`src/rtl/fp_div_if.sv`:
```
// fp_div_if: operand/result handshake bundle for the fp_div fixed-point divider.
//   start       request, sampled only while the divider is idle
//   Din0/Din1   signed dividend/divisor, captured on the accepting edge
//   busy        high while a division is in progress
//   done        one-cycle pulse; Dout and flags valid
//   Dout        signed quotient, held until the next done
//   div_by_zero divisor was zero (valid with done)
//   overflow    result saturated (valid with done)
interface fp_div_if #(
  parameter int DATA_WIDTH = 64
);
  logic                  start;
  logic [DATA_WIDTH-1:0] Din0;
  logic [DATA_WIDTH-1:0] Din1;
  logic                  busy;
  logic                  done;
  logic [DATA_WIDTH-1:0] Dout;
  logic                  div_by_zero;
  logic                  overflow;

  modport master (
    output start, Din0, Din1,
    input  busy, done, Dout, div_by_zero, overflow
  );

  modport slave (
    input  start, Din0, Din1,
    output busy, done, Dout, div_by_zero, overflow
  );
endinterface

```
`src/rtl/fp_div.sv`:
```
// fp_div: sequential signed fixed-point divider, Q(INTEGER_BITS).(FRACTIONAL_BITS).
// Radix-2 restoring division, one quotient bit per clock, saturating result.
//   clk    system clock, rising edge
//   rst_n  asynchronous active-low reset
//   bus    fp_div_if slave: start/Din0/Din1 in, busy/done/Dout/div_by_zero/overflow out
module fp_div #(
  parameter int FRACTIONAL_BITS = 56,
  parameter int DATA_WIDTH      = 64,
  parameter int INTEGER_BITS    = DATA_WIDTH - FRACTIONAL_BITS
) (
  input  logic  clk,
  input  logic  rst_n,
  fp_div_if.slave bus
);
  localparam int W     = DATA_WIDTH;
  // Dividend is |Din0| << FRACTIONAL_BITS: DATA_WIDTH + FRACTIONAL_BITS bits.
  localparam int Q     = INTEGER_BITS + 2 * FRACTIONAL_BITS;
  localparam int CNT_W = $clog2(Q + 1);
  localparam logic [W-1:0] POS_MAX = {1'b0, {(W-1){1'b1}}};
  localparam logic [W-1:0] NEG_MAX = {1'b1, {(W-1){1'b0}}};

  typedef enum logic [1:0] {IDLE, CALC, FIN} state_e;

  state_e           state_q, state_d;
  logic             sign_q, sign_d;
  logic             zero_div_q, zero_div_d;
  logic             dvd_neg_q, dvd_neg_d;
  logic [W-1:0]     divisor_q, divisor_d;
  logic [Q-1:0]     work_q, work_d;
  logic [W-1:0]     rem_q, rem_d;
  logic [CNT_W-1:0] cnt_q, cnt_d;
  logic [W-1:0]     dout_q, dout_d;
  logic             done_q, done_d;
  logic             dz_q, dz_d;
  logic             ovf_q, ovf_d;

  logic [W-1:0] mag0, mag1;
  logic [W:0]   rem_shift;
  logic         pos_ovf, neg_ovf;

  always_comb begin
    // Two's-complement negation maps the most negative value onto 2^(W-1).
    mag0      = bus.Din0[W-1] ? -bus.Din0 : bus.Din0;
    mag1      = bus.Din1[W-1] ? -bus.Din1 : bus.Din1;
    rem_shift = {rem_q, work_q[Q-1]};
    pos_ovf   = |work_q[Q-1:W-1];
    neg_ovf   = (|work_q[Q-1:W]) || (work_q[W-1] && (|work_q[W-2:0]));

    state_d    = state_q;
    sign_d     = sign_q;
    zero_div_d = zero_div_q;
    dvd_neg_d  = dvd_neg_q;
    divisor_d  = divisor_q;
    work_d     = work_q;
    rem_d      = rem_q;
    cnt_d      = cnt_q;
    dout_d     = dout_q;
    done_d     = 1'b0;
    dz_d       = 1'b0;
    ovf_d      = 1'b0;

    unique case (state_q)
      IDLE: begin
        if (bus.start) begin
          sign_d     = bus.Din0[W-1] ^ bus.Din1[W-1];
          dvd_neg_d  = bus.Din0[W-1];
          zero_div_d = (bus.Din1 == '0);
          divisor_d  = mag1;
          work_d     = {mag0, {FRACTIONAL_BITS{1'b0}}};
          rem_d      = '0;
          cnt_d      = CNT_W'(Q);
          state_d    = (bus.Din1 == '0) ? FIN : CALC;
        end
      end
      CALC: begin
        // Dividend shifts out of the top while quotient bits enter at the bottom,
        // so work_q holds the quotient magnitude after the last step.
        if (rem_shift >= {1'b0, divisor_q}) begin
          rem_d  = W'(rem_shift - {1'b0, divisor_q});
          work_d = {work_q[Q-2:0], 1'b1};
        end else begin
          rem_d  = rem_shift[W-1:0];
          work_d = {work_q[Q-2:0], 1'b0};
        end
        cnt_d = cnt_q - 1'b1;
        if (cnt_q == CNT_W'(1)) begin
          state_d = FIN;
        end
      end
      FIN: begin
        done_d  = 1'b1;
        state_d = IDLE;
        if (zero_div_q) begin
          dout_d = dvd_neg_q ? NEG_MAX : POS_MAX;
          dz_d   = 1'b1;
        end else if (!sign_q) begin
          dout_d = pos_ovf ? POS_MAX : work_q[W-1:0];
          ovf_d  = pos_ovf;
        end else begin
          dout_d = neg_ovf ? NEG_MAX : -work_q[W-1:0];
          ovf_d  = neg_ovf;
        end
      end
      default: state_d = IDLE;
    endcase
  end

  always_ff @(posedge clk or negedge rst_n) begin
    if (!rst_n) begin
      state_q    <= IDLE;
      sign_q     <= 1'b0;
      zero_div_q <= 1'b0;
      dvd_neg_q  <= 1'b0;
      divisor_q  <= '0;
      work_q     <= '0;
      rem_q      <= '0;
      cnt_q      <= '0;
      dout_q     <= '0;
      done_q     <= 1'b0;
      dz_q       <= 1'b0;
      ovf_q      <= 1'b0;
    end else begin
      state_q    <= state_d;
      sign_q     <= sign_d;
      zero_div_q <= zero_div_d;
      dvd_neg_q  <= dvd_neg_d;
      divisor_q  <= divisor_d;
      work_q     <= work_d;
      rem_q      <= rem_d;
      cnt_q      <= cnt_d;
      dout_q     <= dout_d;
      done_q     <= done_d;
      dz_q       <= dz_d;
      ovf_q      <= ovf_d;
    end
  end

  assign bus.busy        = (state_q != IDLE);
  assign bus.done        = done_q;
  assign bus.Dout        = dout_q;
  assign bus.div_by_zero = dz_q;
  assign bus.overflow    = ovf_q;
endmodule
```
`src/flat_wrapper.sv`:
```
// flat-port wrapper written by rule: the top's interface ports become plain ports
module fp_div_flat 
#(
  parameter int FRACTIONAL_BITS = 56,
  parameter int DATA_WIDTH      = 64,
  parameter int INTEGER_BITS    = DATA_WIDTH - FRACTIONAL_BITS
)
  (clk, rst_n, bus_start, bus_Din0, bus_Din1, bus_busy, bus_done, bus_Dout, bus_div_by_zero, bus_overflow);
  fp_div_if #(.DATA_WIDTH(DATA_WIDTH)) bus_i ();
  input  logic clk;
  input  logic rst_n;
  input wire logic [$bits(bus_i.start)-1:0] bus_start;
  input wire logic [$bits(bus_i.Din0)-1:0] bus_Din0;
  input wire logic [$bits(bus_i.Din1)-1:0] bus_Din1;
  output wire logic [$bits(bus_i.busy)-1:0] bus_busy;
  output wire logic [$bits(bus_i.done)-1:0] bus_done;
  output wire logic [$bits(bus_i.Dout)-1:0] bus_Dout;
  output wire logic [$bits(bus_i.div_by_zero)-1:0] bus_div_by_zero;
  output wire logic [$bits(bus_i.overflow)-1:0] bus_overflow;
  assign bus_i.start = bus_start;
  assign bus_i.Din0 = bus_Din0;
  assign bus_i.Din1 = bus_Din1;
  assign bus_busy = bus_i.busy;
  assign bus_done = bus_i.done;
  assign bus_Dout = bus_i.Dout;
  assign bus_div_by_zero = bus_i.div_by_zero;
  assign bus_overflow = bus_i.overflow;
  fp_div #(.FRACTIONAL_BITS(FRACTIONAL_BITS), .DATA_WIDTH(DATA_WIDTH), .INTEGER_BITS(INTEGER_BITS)) u_core (.clk(clk), .rst_n(rst_n), .bus(bus_i));
endmodule
```
`config.mk`:
```
export PLATFORM = ihp-sg13g2
export DESIGN_NAME = fp_div_flat
export DESIGN_NICKNAME = d
export VERILOG_FILES = /design/src/rtl/fp_div_if.sv /design/src/rtl/fp_div.sv /design/src/flat_wrapper.sv
export SDC_FILE = /design/constraint.sdc
export NUM_CORES = 1
export LEC_CHECK = 0
export CAP_MARGIN = 20
export CORE_AREA = 20 20 292 295
export CTS_BUF_LIST = sg13g2_buf_8 sg13g2_buf_16
export DETAILED_ROUTE_END_ITERATION = 10
export DIE_AREA = 0 0 312 315
export DONT_BUFFER_PORTS = 1
export GPL_TIMING_DRIVEN = 0
export PLACE_DENSITY = 0.72
export SLEW_MARGIN = 20
export SYNTH_ARGS = -nofsm -noshare
export SYNTH_HDL_FRONTEND = slang
export SYNTH_SLANG_ARGS = --single-unit
```
`constraint.sdc`:
```
create_clock -name clk -period 3.7 [get_ports clk]
set_input_delay 0.185 -clock clk [delete_from_list [all_inputs] [get_ports clk]]
set_output_delay 0.185 -clock clk [all_outputs]
set_load 0.005 [all_outputs]
```
==> flow_summary.json <==
{
  "place_inst": 3106,
  "period_share": 1.00,
  "drv_fanout": 0,
  "synth_top_area_cell": "dfrbpq_1",
  "die_y_um": 315,
  "cp-start-kind": "input pin",
  "power_density_nw_per_um2": 423,
  "path_class": "in -> reg",
  "row_count": 72,
  "max_freq_mhz": 269,
  "grt_pass1_vias": 21416,
  "tapCellCount": 0,
  "max_slew_margin": 0.832,
  "synth-seq-cells": 327,
  "nets": 3509,
  "synthDistinctLibCells": 36,
  "diodes": 0,
  "chipWidth_um": 312,
  "avgSynthCellArea_sq_um": 13.6,
  "clock_latency_ps": 340,
  "setup_viol": 1,
  "ant_nets": 0,
  "rsz0062_at_grt": "true",
  "post_dp_cell_area_sq_um": 41300,
  "ys_seq_area_frac": 0.398,
  "cts-root-buf": "buf_8",
  "syn_nets": 3098,
  "setup.worst_path.end_class": "register",
  "synthCells": 2967,
  "wl_um": 101000,
  "synthToLayoutAreaGrowth_pct": 15.9,
  "cp-startpoint": "bus_Din1[0]",
  "worst_slew_pin_slew_ps": 422,
  "worst-path-buf-inv": 40,
  "layout-drive-gt1-share": 0.0559,
  "drtIter0Drc": 1490,
  "hold_viol": 7,
  "vias_per_cell": 6.70,
  "grt-ovfl-total": 0,
  "period_minus_slack_ps": 3710,
  "required_ps": 3910,
  "synth_top_area_share": 0.398,
  "clock_skew_ps": 9.45,
  "track_usage": 0.128,
  "io_pins": 199,
  "slew_violations": 0,
  "max-clock-path-buffers": 3,
  "final_area_sq_um": 46700,
  "cts_tree": "done",
  "cpLargestDelayFamily": "buffers and inverters",
  "drc": 0,
  "grt_start_max_net_pins": 328,
  "h-tree-depth": 3,
  "layout_commonest_cell": "buf_1",
  "hp-class": "in -> async",
  "status": "finished with violations",
  "die_area_sq_um": 98300,
  "wl_per_cell_um": 30.0,
  "critPathMostFrequentCell": "buf_1",
  "cts.clk_slew.worst_paths_ps": 30,
  "violations": "hold timing, setup timing",
  "drv_cap": 0,
  "route.vias.total": 22683,
  "ys_warn_count": 1,
  "grt_pass1_wl_um": 150000,
  "critPathMaxFanout": 5,
  "peakVddDrop_uv": 5840,
  "cts.sinks": 327,
  "hpwl_um": 74300,
  "yosys-top-cells-area": "dfrbpq_1, o21ai_1, buf_1",
  "instances_no_fill": 3384,
  "reg2reg_from": "u_core.rem_q[13]",
  "antenna_found_initial": 0,
  "portBuffers": 0,
  "layout_common_cells": "buf_1, o21ai_1, dfrbpq_1",
  "numCtsBuffers": 50,
  "worst_slack_ps": -13.2,
  "start_util": 0.545,
  "cp_slowest_stage_delay_ps": 220,
  "core-area_sq_um": 73900,
  "gp_congestion": 0.550,
  "netlist_area_sq_um": 40300,
  "leakage_uw": 2.01,
  "whs_ps": -13.6,
  "cp.arrival_ps": 3920,
  "dr.pass1.iters": 5,
  "cp_slowest_cell": "and4_1"
}
[kinds of logic after synthesis]
| group | after synthesis | share of synthesized area |
|---|---|---|
| flops | 327 | 0.398 |
| mux | 1 | 0.000451 |
| buf+inv | 617 | 0.104 |
| xor+xnor | 262 | 0.0945 |
| simple gates | 950 | 0.206 |
| compound gates | 810 | 0.197 |
[worst register-to-register path, delay by kind of cell, from the launching register on]
| family | cells | stage delay [ps] |
|---|---|---|
| AO/OA/AOI/OAI | 7 | 710 |
| XOR/XNOR | 1 | 110 |
| buffers and inverters | 11 | 1140 |
| flip-flops | 1 | 190 |
| AND/OR/NAND/NOR | 10 | 1390 |
[stage by stage]
stage	hold slack [ps]	setup slack (ps)	utilization	TNS, ps	total power (uW)
final	-13.6	-13.2	0.631	-13.2	19700
after detailed placement	289	-654	0.558	-31900	15400
after global placement	273	-324	0.545	-6750	14800
after global routing	1.89	-205	0.631	-6300	20800
after floorplan	262	403	-	0	13200
after CTS	0.144	2.25	0.615	0	18900
[cell type report]
cell class | count | area, sq um
fill | 3765 | 27300
multi-input combinational | 2023 | 20400
sequential | 327 | 16000
timing repair buffer | 367 | 3600
buffer | 363 | 2900
clock buffer | 57 | 2390
inverter | 246 | 1340
clock inverter | 1 | 5.44
[layer usage]
metal	global-route usage	wire (um)	vias to the layer above	part of all wire
Metal3	0.205	44600	1140	0.44
Metal5	0.000970	458	-	0.0045
Metal1	-	-	10977	-
Metal4	0.00795	7470	43	0.074
Metal2	0.310	48900	10523	0.48
[cell usage after synthesis (all sizes together)]
library cell	instances
o21ai	426
buf	371
dfrbpq	327
nand2	296
inv	246
a22oi	184
xnor2	155
a21oi	148
nor2	147
nor3	117
xor2	107
nor2b	96
nand2b	79
nor4	57
or2	38
a221oi	34
nand3	31
nand4	20
a21o	18
or3	18
or4	17
and2	16
nand3b	9
and3	5
and4	4
mux2	1
[registers in the layout (all words and copies together), names as in the netlist]
name,count
u_core.sign_q,1
u_core.bus.Dout,64
u_core.bus.div_by_zero,1
u_core.divisor_q,64
u_core.bus.overflow,1
u_core.bus.done,1
u_core.zero_div_q,1
u_core.work_q,120
u_core.cnt_q,7
u_core.rem_q,64
u_core.dvd_neg_q,1
u_core.state_q,2
[repair_timing]
action | in CTS | in global routing
pin swaps | 16 | 53
gates resized for setup | 22 | 76
hold endpoints to repair | 72 | 5
setup buffers | 73 | 99
hold buffers | 72 | 5
setup endpoints to repair | 106 | 108
[path summary, 6_finish.rpt]
path | end | slack, ps | depth (start not counted)
min in group clk | u_core.work_q[87] | 40 | 2
worst max register to register | u_core.rem_q[15] | 30 | 29
worst max-delay path | u_core.divisor_q[13] | -10 | 47
worst min register to register | u_core.divisor_q[3] | 300 | 2
max in group asynchronous | u_core.rem_q[42] | 3510 | 0
worst min-delay path | u_core.bus.Dout[36] | -10 | 0
[power breakdown]
part	internal, uW	total, uW	switching [uW]
sequential	6740	7230	489
clock	2050	3150	1090
combinational	3970	9360	5390
Power figures use the tool's default switching activity.
